$ cat config.mk
export PLATFORM = asap7
export DESIGN_NAME = id_stage
export DESIGN_NICKNAME = d
export VERILOG_FILES = /design/src/rtl/id_stage.sv
export SDC_FILE = /design/constraint.sdc
export NUM_CORES = 2
export LEC_CHECK = 0
export BUFFER_PORTS_ARGS = -buffer_cell BUFx2_ASAP7_75t_R
export CAP_MARGIN = 20
export CELL_PAD_IN_SITES_DETAIL_PLACEMENT = 1
export CELL_PAD_IN_SITES_GLOBAL_PLACEMENT = 1
export CORE_MARGIN = 1
export CORE_UTILIZATION = 24
export CORNER = BC
export CTS_CLUSTER_DIAMETER = 50
export DETAILED_ROUTE_END_ITERATION = 7
export HOLD_SLACK_MARGIN = 12.0
export PLACE_DENSITY = 0.56
export SYNTH_ARGS = -nofsm -noshare
export SYNTH_HDL_FRONTEND = slang
export SYNTH_SLANG_ARGS = --single-unit
$ cat constraint.sdc
# times in ps, capacitances in fF
create_clock -name clk -period 900 [get_ports clk]
set_input_delay 225 -clock clk [delete_from_list [all_inputs] [get_ports clk]]
set_output_delay 225 -clock clk [all_outputs]
set_load 5 [all_outputs]
$ cat src/rtl/id_stage.sv
// Decode/operand-fetch stage: 32x32 regfile, busy scoreboard, registered ID/EX slot for the ALU.
// Latency: 1 cycle from accept to ex_valid; write-through bypass makes a writeback visible the same cycle.
// Backpressure: instr_ready drops while the slot is held (ex_valid && !ex_ready) or a used source is busy.
module id_stage (
    input  logic        clk,
    input  logic        reset,
    input  logic        instr_valid,
    input  logic [31:0] instr,
    output logic        instr_ready,
    output logic        ex_valid,
    input  logic        ex_ready,
    output logic [5:0]  ex_opcode,
    output logic [5:0]  ex_func_field,
    output logic [31:0] ex_A,
    output logic [31:0] ex_B,
    output logic [4:0]  ex_dest,
    output logic        ex_dest_en,
    input  logic        wb_en,
    input  logic [4:0]  wb_addr,
    input  logic [31:0] wb_data
);

    localparam logic [5:0] OP_RTYPE = 6'h00;
    localparam logic [5:0] OP_BEQ   = 6'h04;
    localparam logic [5:0] OP_ADDI  = 6'h08;
    localparam logic [5:0] OP_SLTI  = 6'h0A;
    localparam logic [5:0] OP_ANDI  = 6'h0C;
    localparam logic [5:0] OP_ORI   = 6'h0D;
    localparam logic [5:0] OP_LW    = 6'h23;
    localparam logic [5:0] OP_SW    = 6'h2B;

    typedef struct packed {
        logic [5:0]  opcode;
        logic [5:0]  func_field;
        logic [31:0] a;
        logic [31:0] b;
        logic [4:0]  dest;
        logic        dest_en;
    } ex_slot_t;

    logic [31:0] regs [32];
    logic [31:0] busy_q;
    logic [31:0] busy_d;
    ex_slot_t    slot_q;
    ex_slot_t    dec;

    logic [5:0]  op;
    logic [4:0]  rs_idx;
    logic [4:0]  rt_idx;
    logic [4:0]  rd_idx;
    logic [15:0] imm;
    logic [31:0] rs_dat;
    logic [31:0] rt_dat;
    logic        rs_clr;
    logic        rt_clr;
    logic        uses_rt;
    logic        hazard;
    logic        accept;
    logic        wb_live;

    assign op     = instr[31:26];
    assign rs_idx = instr[25:21];
    assign rt_idx = instr[20:16];
    assign rd_idx = instr[15:11];
    assign imm    = instr[15:0];

    assign wb_live = wb_en && (wb_addr != 5'd0);
    assign rs_clr  = wb_live && (wb_addr == rs_idx);
    assign rt_clr  = wb_live && (wb_addr == rt_idx);

    // r0 is hardwired to zero, so it never bypasses and never reads the array.
    assign rs_dat = (rs_idx == 5'd0) ? 32'd0 : (rs_clr ? wb_data : regs[rs_idx]);
    assign rt_dat = (rt_idx == 5'd0) ? 32'd0 : (rt_clr ? wb_data : regs[rt_idx]);

    always_comb begin
        dec            = '0;
        uses_rt        = 1'b0;
        dec.opcode     = op;
        dec.func_field = instr[5:0];
        dec.a          = rs_dat;
        dec.b          = rt_dat;
        dec.dest       = rt_idx;
        dec.dest_en    = 1'b0;
        case (op)
            OP_RTYPE: begin
                uses_rt     = 1'b1;
                dec.dest    = rd_idx;
                dec.dest_en = 1'b1;
            end
            OP_BEQ: uses_rt = 1'b1;
            OP_ADDI, OP_SLTI, OP_LW: begin
                dec.b       = {{16{imm[15]}}, imm};
                dec.dest_en = 1'b1;
            end
            OP_ANDI, OP_ORI: begin
                dec.b       = {16'd0, imm};
                dec.dest_en = 1'b1;
            end
            OP_SW: dec.b = {{16{imm[15]}}, imm};
            default: ;
        endcase
        if (dec.dest == 5'd0) begin
            dec.dest_en = 1'b0;
        end
    end

    // busy_q[0] is never set, so r0 sources can never stall.
    assign hazard = (busy_q[rs_idx] && !rs_clr) ||
                    (uses_rt && busy_q[rt_idx] && !rt_clr);

    assign instr_ready = !reset && (!ex_valid || ex_ready) && !hazard;
    assign accept      = instr_valid && instr_ready;

    // Set is applied after clear so a same-cycle set/clear leaves the bit busy.
    always_comb begin
        busy_d = busy_q;
        if (wb_live) begin
            busy_d[wb_addr] = 1'b0;
        end
        if (accept && dec.dest_en) begin
            busy_d[dec.dest] = 1'b1;
        end
    end

    always_ff @(posedge clk) begin
        if (reset) begin
            for (int i = 0; i < 32; i++) begin
                regs[i] <= 32'd0;
            end
            busy_q   <= '0;
            ex_valid <= 1'b0;
            slot_q   <= '0;
        end else begin
            if (wb_live) begin
                regs[wb_addr] <= wb_data;
            end
            busy_q <= busy_d;
            if (accept) begin
                slot_q   <= dec;
                ex_valid <= 1'b1;
            end else if (ex_ready) begin
                ex_valid <= 1'b0;
            end
        end
    end

    assign ex_opcode     = slot_q.opcode;
    assign ex_func_field = slot_q.func_field;
    assign ex_A          = slot_q.a;
    assign ex_B          = slot_q.b;
    assign ex_dest       = slot_q.dest;
    assign ex_dest_en    = slot_q.dest_en;

endmodule

$ cat asap7_excerpts/config.mk
# From asap7/config.mk (excerpt)
# A value set with ?= is a default, which the design's own settings replace.
export DONT_USE_CELLS          = *x1p*_ASAP7* *xp*_ASAP7*
export DONT_USE_CELLS          += SDF* ICG*
export PLACE_DENSITY ?= 0.60
export MIN_ROUTING_LAYER       ?= M2
export MIN_CLK_ROUTING_LAYER   ?= M4
export MAX_ROUTING_LAYER       ?= M7
$ cat asap7_excerpts/tech.lef
# From asap7/lef/asap7_tech_1x_201209.lef (excerpt)
LAYER M1
  TYPE ROUTING ;
  DIRECTION VERTICAL ;
  PITCH 0.036 ;
  WIDTH 0.018 ;
END M1
LAYER M2
  TYPE ROUTING ;
  DIRECTION HORIZONTAL ;
  WIDTH 0.018 ;
  PITCH 0.045 0.036 ;
END M2
LAYER M3
  TYPE ROUTING ;
  DIRECTION VERTICAL ;
  PITCH 0.036 ;
  WIDTH 0.018 ;
END M3
LAYER M4
  TYPE ROUTING ;
  DIRECTION HORIZONTAL ;
  PITCH 0.048 ;
  WIDTH 0.024 ;
END M4
LAYER M5
  TYPE ROUTING ;
  DIRECTION VERTICAL ;
  PITCH 0.048 ;
  WIDTH 0.024 ;
END M5
LAYER M6
  TYPE ROUTING ;
  DIRECTION HORIZONTAL ;
  PITCH 0.064 ;
  WIDTH 0.032 ;
END M6
LAYER M7
  TYPE ROUTING ;
  DIRECTION VERTICAL ;
  PITCH 0.064 ;
  WIDTH 0.032 ;
  TYPE ROUTING ;
  DIRECTION VERTICAL ;
END M7
# From asap7/lef/asap7sc7p5t_28_R_1x_220121a.lef (excerpt)
SITE asap7sc7p5t
  CLASS CORE ;
  SIZE 0.054 BY 0.270 ;
END asap7sc7p5t
$ cat asap7_excerpts/setRC.tcl
# From asap7/setRC.tcl (excerpt)
# Resistance in kohm and capacitance in fF, per um of wire. Final timing uses extracted values instead.
set_layer_rc -layer M2 -resistance 4.62311E-02 -capacitance 1.84542E-01
set_layer_rc -layer M3 -resistance 3.63251E-02 -capacitance 1.53955E-01
set_layer_rc -layer M4 -resistance 2.03083E-02 -capacitance 1.89434E-01
set_layer_rc -layer M5 -resistance 1.93005E-02 -capacitance 1.71593E-01
set_layer_rc -layer M6 -resistance 1.18619E-02 -capacitance 1.76146E-01
set_layer_rc -layer M7 -resistance 1.25311E-02 -capacitance 1.47030E-01
set_wire_rc -signal -resistance 3.23151E-02 -capacitance 1.73323E-01
set_wire_rc -clock -resistance 5.13971E-02 -capacitance 1.44549E-01
$ cat asap7_excerpts/cells.lib
/* Excerpt of the cell library that the flow read, with its values unchanged. It holds, for a
   selection of cell families, the type with the most total area after synthesis. It also covers
   part of the worst setup path after synthesis. Some of that path's arcs have their delay table, in
   full. Units and nominal conditions, the same in each file, are given once. Other cells,
   attributes and tables are omitted. */
/* asap7/lib/NLDM/asap7sc7p5t_AO_RVT_FF_nldm_211120.lib.gz */
library (asap7sc7p5t_AO_RVT_FF_nldm_211120) {
  delay_model : table_lookup;
  capacitive_load_unit (1,ff);
  leakage_power_unit : "1pW";
  time_unit : "1ps";
  voltage_unit : "1V";
  input_threshold_pct_fall : 50;
  input_threshold_pct_rise : 50;
  nom_temperature : 0;
  nom_voltage : 0.77;
  output_threshold_pct_fall : 50;
  output_threshold_pct_rise : 50;
  slew_lower_threshold_pct_fall : 10;
  slew_lower_threshold_pct_rise : 10;
  slew_upper_threshold_pct_fall : 90;
  slew_upper_threshold_pct_rise : 90;
  operating_conditions (PVT_0P77V_0C) {
    process : 1;
    temperature : 0;
    voltage : 0.77;
  }
  cell (AO32x1_ASAP7_75t_R) {
    area : 0.11664;
    leakage_power () {
      value : 81.0493;
    }
    pin (Y) {
      direction : output;
      function : "(A1 * A2 * A3) + (B1 * B2)";
    }
    pin (A1) {
      direction : input;
      capacitance : 0.555933;
    }
    pin (A2) {
      direction : input;
      capacitance : 0.469737;
    }
    pin (A3) {
      direction : input;
      capacitance : 0.517448;
    }
    pin (B1) {
      direction : input;
      capacitance : 0.485909;
    }
    pin (B2) {
      direction : input;
      capacitance : 0.443089;
    }
  }
}
/* asap7/lib/NLDM/asap7sc7p5t_INVBUF_RVT_FF_nldm_220122.lib.gz */
library (asap7sc7p5t_INVBUF_RVT_FF_nldm_211120) {
  lu_table_template (delay_template_7x7_x1) {
    variable_1 : input_net_transition;
    variable_2 : total_output_net_capacitance;
  }
  cell (BUFx2_ASAP7_75t_R) {
    area : 0.0729;
    leakage_power () {
      value : 86.9786;
    }
    pin (Y) {
      direction : output;
      function : "A";
    }
    pin (A) {
      direction : input;
      capacitance : 0.577042;
    }
  }
  cell (BUFx6f_ASAP7_75t_R) {
    area : 0.1458;
    pin (Y) {
      direction : output;
      function : "A";
      timing () {
        related_pin : "A";
        timing_sense : positive_unate;
        timing_type : combinational;
        cell_rise (delay_template_7x7_x1) {
          index_1 ("5, 10, 20, 40, 80, 160, 320");
          index_2 ("2.88, 5.76, 11.52, 23.04, 46.08, 92.16, 184.32");
          values ( \
            "11.1796, 12.8783, 15.8158, 21.211, 31.6714, 52.4367, 93.878", \
            "12.7552, 14.4453, 17.3573, 22.7503, 33.1754, 54.0266, 95.4381", \
            "15.2904, 17.0001, 19.9247, 25.3504, 35.7968, 56.5456, 97.9057", \
            "18.7636, 20.5212, 23.5191, 28.9429, 39.4394, 60.216, 101.649", \
            "23.2679, 25.1298, 28.2278, 33.6601, 44.03, 64.9119, 106.453", \
            "28.7549, 30.8306, 34.1025, 39.6278, 50.11, 70.8639, 112.367", \
            "34.8474, 37.2272, 40.9109, 46.8083, 57.3144, 77.7961, 119.399" \
          );
        }
      }
    }
    pin (A) {
      direction : input;
      capacitance : 1.33316;
    }
  }
}
/* asap7/lib/NLDM/asap7sc7p5t_OA_RVT_FF_nldm_211120.lib.gz */
library (asap7sc7p5t_OA_RVT_FF_nldm_211120) {
  cell (OA211x2_ASAP7_75t_R) {
    area : 0.11664;
    leakage_power () {
      value : 109.87;
    }
    pin (Y) {
      direction : output;
      function : "(A1 * B * C) + (A2 * B * C)";
    }
    pin (A1) {
      direction : input;
      capacitance : 0.541166;
    }
    pin (A2) {
      direction : input;
      capacitance : 0.570419;
    }
    pin (B) {
      direction : input;
      capacitance : 0.437017;
    }
    pin (C) {
      direction : input;
      capacitance : 0.447261;
    }
  }
}
/* asap7/lib/NLDM/asap7sc7p5t_SIMPLE_RVT_FF_nldm_211120.lib.gz */
library (asap7sc7p5t_SIMPLE_RVT_FF_nldm_250407) {
  lu_table_template (delay_template_7x7) {
    variable_1 : input_net_transition;
    variable_2 : total_output_net_capacitance;
  }
  cell (NAND2x1_ASAP7_75t_R) {
    area : 0.08748;
    cell_leakage_power : 73.0228;
    leakage_power () {
      value : 73.0228;
    }
    pin (Y) {
      direction : output;
      function : "(!A) + (!B)";
    }
    pin (A) {
      direction : input;
      capacitance : 1.07898;
    }
    pin (B) {
      direction : input;
      capacitance : 1.08055;
    }
  }
  cell (NAND3x1_ASAP7_75t_R) {
    area : 0.16038;
    pin (Y) {
      direction : output;
      function : "(!A) + (!B) + (!C)";
      timing () {
        related_pin : "C";
        timing_sense : negative_unate;
        timing_type : combinational;
        cell_rise (delay_template_7x7) {
          index_1 ("5, 10, 20, 40, 80, 160, 320");
          index_2 ("0.72, 1.44, 2.88, 5.76, 11.52, 23.04, 46.08");
          values ( \
            "10.8829, 12.9302, 16.903, 24.6576, 39.9629, 70.4308, 131.238", \
            "12.5021, 14.5585, 18.5541, 26.3416, 41.675, 72.1383, 132.94", \
            "15.8824, 17.9823, 21.9882, 29.7872, 45.1398, 75.6338, 136.461", \
            "21.3146, 23.981, 28.7165, 36.8085, 52.1741, 82.6925, 143.536", \
            "29.3303, 32.8168, 38.9206, 49.321, 66.3438, 96.8911, 157.764", \
            "41.6878, 46.1812, 53.8823, 67.5979, 89.7058, 125.17, 186.273", \
            "61.5529, 67.1252, 77.2317, 94.8229, 123.673, 170.141, 242.451" \
          );
        }
      }
    }
    pin (A) {
      direction : input;
      capacitance : 1.42068;
    }
    pin (B) {
      direction : input;
      capacitance : 1.38196;
    }
    pin (C) {
      direction : input;
      capacitance : 1.33341;
    }
  }
}
/* asap7/lib/NLDM/asap7sc7p5t_SEQ_RVT_FF_nldm_220123.lib */
library (asap7sc7p5t_SEQ_RVT_FF_nldm_220123) {
  cell (DFFHQNx1_ASAP7_75t_R) {
    area : 0.2916;
    leakage_power () {
      value : 150.698;
    }
    pin (QN) {
      direction : output;
      function : "IQN";
    }
    pin (CLK) {
      direction : input;
      capacitance : 0.52201;
    }
    pin (D) {
      direction : input;
      capacitance : 0.62135;
    }
    ff (IQN,IQNN) {
      clocked_on : "CLK";
      next_state : "!D";
    }
  }
}
=== After elaboration in Yosys (flattened, before gate mapping) ===
Memory sizes are Yosys's and may differ from the RTL's.
Cells that the tools add are included.

* Register bits: 115
* RAM bits: 1024
* Bits of input ports: 74
* Output and inout bits: 84
* Word-level logic and storage cells: 86
* Memories: 1

* $lt $le $gt $ge: 6
* Equal/unequal tests: 9
* Muxes and demuxes: 29
* Bitwise operators: 3
* Reductions and logical operators: 30

{| class="wikitable"
|+ Memory list
! memory !! words !! bits a word !! rd ports !! clocked after Yosys merged registers in !! wr ports !! line !! text
|-
| regs || 32 || 32 || 2 || 0 || 32 || 41 || <nowiki>logic [31:0] regs [32];</nowiki>
|}

{| class="wikitable"
|+ Operators with widths
! cell !! count
|-
| 32-bit 2-to-1 mux || 7
|-
| 32-bit case mux with 2 select lines || 1
|-
| 32-bit AND || 1
|-
| 32-bit NOT || 1
|-
| 32-bit bitwise OR || 1
|-
| 32-bit OR reduction || 1
|-
| 6-bit by 4-bit == test with 1-bit output, second input constant || 4
|-
| 5-bit by 6-bit less-than comparator with 1-bit output, second input constant || 4
|-
| 5-bit logical NOT || 3
|-
| 1-bit 2-to-1 mux || 15
|-
| 6-bit == test, second input constant || 2
|-
| 1-bit logical AND || 12
|-
| 1-bit binary-select mux with 5-bit select || 2
|-
| 1-bit demux with 5-bit select || 2
|-
| 5-bit == test || 2
|-
| 5-bit by 1-bit greater-or-equal comparator with 1-bit output, second input constant || 2
|-
| 5-bit 2-to-1 mux || 2
|-
| 6-bit by 3-bit == test with 1-bit output, second input constant || 1
|-
| 6-bit logical NOT || 1
|-
| 6-bit OR reduction || 1
|-
| 1-bit logical NOT || 5
|-
| 5-bit nonzero test || 1
|-
| 2-bit OR reduction || 2
|-
| 4-bit OR reduction || 1
|-
| 2 further kinds || 3
|}

=== Logic depth before layout (Yosys ltp) ===
* Depth after elaboration: 11
* Gate-level depth with buffers: 12
* Depth with buffers taken out: 7

=== Least setup slack after synthesis ===
OpenSTA, ideal clock, no wires.

* Path kind: input to output
* Start point: in instr[22]
* End point: out instr_ready
* Arrival: 394.0 ps
* Path slack: 281.0 ps
* Stages: 8
* Path buffers: 2
* Cell sequence: BUFx6f > BUFx12f > NAND2x1 > OA211x2 > OA21x2 > OR4x1 > NAND3x1 > AND4x1

* Word-level cells in the longest chain between the ends: 7
* Elaborated cells on any way between the ends: 9
* Those cells by class: eq/ne: 1; mux: 2; reduce/logical: 6

{| class="wikitable"
|+ Ends and longest elaborated chain
! element !! line !! text
|-
| start: declaration || 8 || <nowiki>input logic [31:0] instr,</nowiki>
|-
| branches (longest 3 deep; another with 1-bit binary-select mux with 5-bit select) || n/a ||
|-
| 1-bit logical AND * || 108 || <nowiki>assign hazard = (busy_q[rs_idx] && !rs_clr) ||</nowiki>
|-
| 1-bit logical OR * || 108 ||
|-
| 1-bit logical NOT * || 111 || <nowiki>assign instr_ready = !reset && (!ex_valid || ex_ready) && !hazard;</nowiki>
|-
| 1-bit logical AND * || 111 ||
|-
| end: declaration || 9 || <nowiki>output logic instr_ready,</nowiki>
|}

Every way passes the cells marked *. The select of a mux whose other input is x is not followed.

=== Final worst setup path ===
* Start point: in instr[16]
* End point: out instr_ready

* Word-level cells in the longest chain between the ends: 7
* Elaborated cells on any way between the ends: 10
* Those cells by class: eq/ne: 1; mux: 2; reduce/logical: 7

{| class="wikitable"
|+ Ends and longest elaborated chain
! element !! line !! text
|-
| 1-bit binary-select mux with 5-bit select / 5-bit == test (equally long branches) || 109, 69 ||
|-
| 1-bit 2-to-1 mux (implied by the code) / 1-bit logical AND (equally long branches) || 109, 69 ||
|-
| 1-bit logical AND / 1-bit logical NOT (equally long branches) || 109 || <nowiki>(uses_rt && busy_q[rt_idx] && !rt_clr);</nowiki>
|-
| 1-bit logical AND * || 109 ||
|-
| 1-bit logical OR * || 108 ||
|-
| 1-bit logical NOT * || 111 ||
|-
| 1-bit logical AND * || 111 ||
|}

Every way passes the cells marked *; elsewhere a longest branch is shown, timed or not. The select of a mux whose other input is x is not followed.

=== Cells and area after synthesis, for the excerpt's cell types ===
{| class="wikitable"
|+ Cells by type
! cell !! count !! area of all instances (um^2)
|-
| DFFHQNx1 || 1106 || 322.510
|-
| OA211x2 || 765 || 89.230
|-
| AO32x1 || 763 || 88.996
|-
| NAND2x1 || 701 || 61.323
|-
| BUFx2 || 793 || 57.810
|-
| BUFx6f || 15 || 2.187
|-
| NAND3x1 || 2 || 0.321
|-
| types not in the excerpt (34) || 3356 || 281.030
|-
| all cells || 7501 || 903.406
|}

=== Worst setup path after synthesis, arc by arc ===
OpenSTA, ideal clock, no wires.

* Path kind: input to output
* Arrival at the input port: 225.0 ps

{| class="wikitable"
|+ Arc by arc
! cell !! timing arc !! transitions !! input transition (ps) !! fanout !! load (fF) !! arc delay (ps) !! output arrival (ps)
|-
| BUFx6f || A -> Y || rise -> rise || 0.0 || 8 || 9.33 || 13.1 || 238.1
|-
| BUFx12f || A -> Y || rise -> rise || 12.7 || 10 || 10.84 || 15.6 || 253.7
|-
| NAND2x1 || B -> Y || rise -> fall || 10.1 || 1 || 0.43 || 5.5 || 259.2
|-
| OA211x2 || B -> Y || fall -> fall || 7.5 || 1 || 0.65 || 24.8 || 284.0
|-
| OA21x2 || A2 -> Y || fall -> fall || 9.3 || 1 || 0.61 || 16.7 || 300.7
|-
| OR4x1 || C -> Y || fall -> fall || 6.1 || 2 || 2.43 || 31.3 || 332.0
|-
| NAND3x1 || C -> Y || fall -> rise || 18.5 || 5 || 3.52 || 23.2 || 355.2
|-
| AND4x1 || C -> Y || rise -> rise || 32.0 || 1 || 5.00 || 38.8 || 394.0
|}

* Arrival: 394.0 ps
* Data required time: 675.0 ps
* Path slack: 281.0 ps

==> summary.md <==
| Metric | Value |
|---|---|
| Run status | `finished with violations` |
| Failing checks | `max-slew violations` |
| Peak Freq | `about 1300 MHz` |
| Min-delay worst type | `reg -> reg` |
| Fillcell total | `between 15,000 and 20,000` |
| Core area | `0.00374 mm2` |
| Drt drc | `0` |
| Initial DRT Pass Iterations | `5` |
| Yosys reg bits | `1,106` |
| Psw | `1.17 mW` |
| Final Critical Period | `between 700 and 800 ps` |
| Routed WL | `about 37,000 um` |
| PwrDens | `around 4800 mW/mm2` |
| Via count | `around 80,000` |
| Pins Over Slew Limit | `67` |
| Rel. slew slack | `-12.0%` |
| Final setup fails | `0` |
| Most frequent cells in the layout | `1,144 x INVx1, 1,106 x DFFHQNx1, 765 x OA211x2` |
| Final instance area | `924 um2` |
| Final period util | `a little under nine tenths` |
| Endpoint type of the worst setup path | `primary output` |
| Most common cell after layout, fill and taps aside | `INVx1` |
| Storage cell area | `323 um2` |
| Complex-gate fraction of the synthesized area | `a little under two fifths` |
| Total CTS buffers | `66` |
| Pin count of the biggest net entering global routing | `about 110` |
| All-Layer GR Usage | `a little over a tenth` |
| Worst Tran Pin Value | `358 ps` |
| CTS resizes | `0` |
| Slowest CP cell | `XOR2x2` |
| Peak VDD IR | `~3.1 mV` |
| CTS max path bufs | `3` |
| Setup TNS | `0 ps` |
| Mean Syn Cell Area | `0.120 um2` |
| CTS H-tree lvls | `3` |
| Switch share | `a little over a quarter` |
| Worst slack at placement | `150 ps` |
| Worst-path maximum fanout | `just over 80` |
| CP Launch Type | `input port` |
| Flop pwr share | `42.8%` |
| Internal power | `~3.3 mW` |
| Worst path cell trace | `BUFx8, XOR2x2, OR5x1, BUFx3, NOR2x2, OR2x2, AO221x1, AND4x1, BUFx2` |
| Clock transition at path regs | `between 15 and 20 ps` |
| Unrepaired setup endpoints after global routing | `no` |
| DIE WIDTH | `around 63 um` |
| Die Height | `63.4 um` |
| Post-synthesis adder-cell area fraction | `0%` |
| Multi-input logic area | `roughly 470 um2` |
| Drt wl/cell | `4.82 um` |
| Crit. Startpoint | `instr[16]` |
| Worst hold path startpoint | `ex_B[3]` |
| Xor/xnor share of the synthesized area | `less than 1%` |
| Gate Count Post-Synth | `approximately 7,500` |
| Seq/Total Area, Yosys | `between 30% and 40%` |
| Clock insertion delay at the later pin of the skew report | `86 ps` |
| # clock sinks | `1,106` |
| CTS tree | `built` |
| Num rows | `226` |
| Post-CTS Setup Bufs | `0` |
| ANT nets after route | `0` |
| Buffers on Ports | `roughly 160` |
| Largest family of logic cells by synthesized area | `compound AO/OA/AOI/OAI gates` |
| M4 routed wirelength | `5070 um` |
| Area of the mapped netlist | `903 um2` |
| Synthesized Nets | `around 7,600` |
| M2 Wirelength | `14,100 um` |
| Vias per cell | `~10` |
| Final worst slack | `approximately 130 ps` |
| Fin nets | `7,085` |
| Clk pwr share | `approximately 42%` |
| Clk root buf | `BUFx16f` |
| Clock skew | `about 10 ps` |
| Crit path arrival time | `~540 ps` |
| Die area | `about 0.004 mm2` |
| Max Used Layer | `M6` |
| Fraction of the mapped netlist area in simple logic gates | `13.6%` |
| Fraction of layout cells with a size suffix above 1 | `between 20% and 30%` |
| HPWL Detailed | `approximately 22,000 um` |
| Synth-to-Final Area Change | `2.23%` |
| Routed wl M3 | `roughly 17,000 um` |
| Synth warnings | `1` |
| Combinational power share | `between 10% and 20%` |
| Number of global-route vias before repair | `between 60,000 and 70,000` |
| Io pins | `around 160` |
| Final hold violation count | `0` |
| Worst r2r src | `busy_q[6]` |
| Gpl congestion | `between 0.5 and 0.6` |
| First DRT Iteration DRCs | `between 2,000 and 2,500` |
| Worst endpoint required time | `between 600 and 700 ps` |
| DP Area | `886 um2` |
| Hold-fix buffers, CTS | `0` |
| Setup Crit Path Kind | `in -> out` |
| Initial Util | `roughly a quarter` |
| Leakage | `around 600 nW` |
| First-pass GRT wire length | `slightly below 50,000 um` |
| Distinct cells, synth | `41` |
| Max Cap Viol | `0` |
| GRT overflow | `0` |
| Inserted Diodes | `0` |
| Crit path largest cell delay | `about 51 ps` |
## layer usage
metal	track usage, %	up-vias
M1	-	25873
M2	24.7	46132
M3	21.0	6263
M4	4.33	482
M5	1.33	8
M6	0	0
M7	0	-
## logic make-up after synthesis
kind of cell,Yosys count
xor gates and xnor gates,10
AOI/OAI and AO/OA,2978
buffers and inverters,2019
DFF,1106
and+or+nand+nor,1388
## critical path: cells and delay by family
family / cells / cell delay, ps
simple gates: 4 / 94
buf+inv: 3 / 76
xor+xnor: 1 / 51
compound gates: 1 / 26
## registers in the layout (all words and copies together) (netlist names)
name	cells
ex_func_field	6
ex_A	32
regs	992
ex_dest_en	1
ex_dest	5
ex_valid	1
ex_opcode	6
ex_B	32
busy_q	31
## through the flow
| step | hold slack, ps | std cells | util, % | power, mW |
|---|---|---|---|---|
| after CTS | 36.4 | 7735 | 24.7 | 4.42 |
| after global placement | 35.6 | 7602 | 23.6 | 2.59 |
| after floorplan | 34.4 | 7501 | - | 2.44 |
| after global routing | 37.0 | 7739 | 24.7 | 4.50 |
| final | 36.1 | 7739 | 24.7 | 4.44 |
| after detailed placement | 36.0 | 7619 | 23.7 | 2.60 |
## layout make-up
| cell class | count | share of cell area, % |
|---|---|---|
| multi-input combinational | 4376 | 50.4 |
| sequential | 1106 | 34.9 |
| inverter | 1149 | 5.45 |
| clock buffer | 104 | 3.74 |
| timing repair buffer | 312 | 3.19 |
| tap | 680 | 2.15 |
| clock inverter | 12 | 0.167 |
## final timing paths
path | slack [ps] | to | depth (start not counted)
setup reg to reg | 555 | ex_B[16] | 7
hold reg to reg | 36 | ex_B[3] | 1
setup / recovery | 130 | instr_ready | 9
hold / removal | 36 | ex_B[3] | 1
## synth_stat cells
| cell type | count | area, um2 |
|---|---|---|
| OR5x1 | 3 | 0.350 |
| AO221x1 | 137 | 20.0 |
| NOR2x1 | 289 | 25.3 |
| AO21x2 | 10 | 1.02 |
| OA21x2 | 358 | 36.5 |
| NOR2x2 | 2 | 0.292 |
| AO21x1 | 538 | 47.1 |
| OA22x2 | 1 | 0.146 |
| BUFx2 | 793 | 57.8 |
| BUFx5 | 2 | 0.233 |
| AO31x2 | 8 | 1.87 |
| XNOR2x2 | 2 | 0.321 |
| AOI21x1 | 37 | 4.32 |
| OR2x2 | 15 | 1.31 |
| NAND3x1 | 2 | 0.321 |
| AND5x1 | 1 | 0.117 |
| BUFx4f | 5 | 0.583 |
| OAI22x1 | 17 | 2.48 |
| BUFx12f | 1 | 0.262 |
| DFFHQNx1 | 1106 | 323 |
| NAND2x1 | 701 | 61.3 |
| XOR2x1 | 2 | 0.350 |
| AOI211x1 | 14 | 2.45 |
| OR3x1 | 161 | 14.1 |
| OA221x2 | 9 | 2.10 |
| AND4x1 | 27 | 2.76 |
| OAI21x1 | 54 | 6.30 |
| AOI221x1 | 32 | 6.53 |
| XOR2x2 | 6 | 0.962 |
| OR4x1 | 50 | 5.10 |
| NOR3x1 | 1 | 0.160 |
| INVx1 | 1149 | 50.3 |
| AND3x1 | 46 | 4.02 |
| OA33x2 | 24 | 3.50 |
| OA211x2 | 765 | 89.2 |
| AND2x2 | 90 | 7.87 |
| AO22x1 | 210 | 27.6 |
| BUFx6f | 15 | 2.19 |
| AO32x1 | 763 | 89.0 |
| BUFx3 | 54 | 4.72 |
| AOI22x1 | 1 | 0.146 |
## power groups by stage
stage	Combinational (mW)	Sequential [mW]	Clock [mW]
4_1_cts	0.636	1.90	1.88
2_1_floorplan	0.480	1.96	0
3_3_place_gp	0.625	1.96	0
6_report	0.657	1.90	1.88
3_5_place_dp	0.634	1.96	0
5_1_grt	0.668	1.90	1.94
Note: power is estimated with default switching activity, not from simulation.
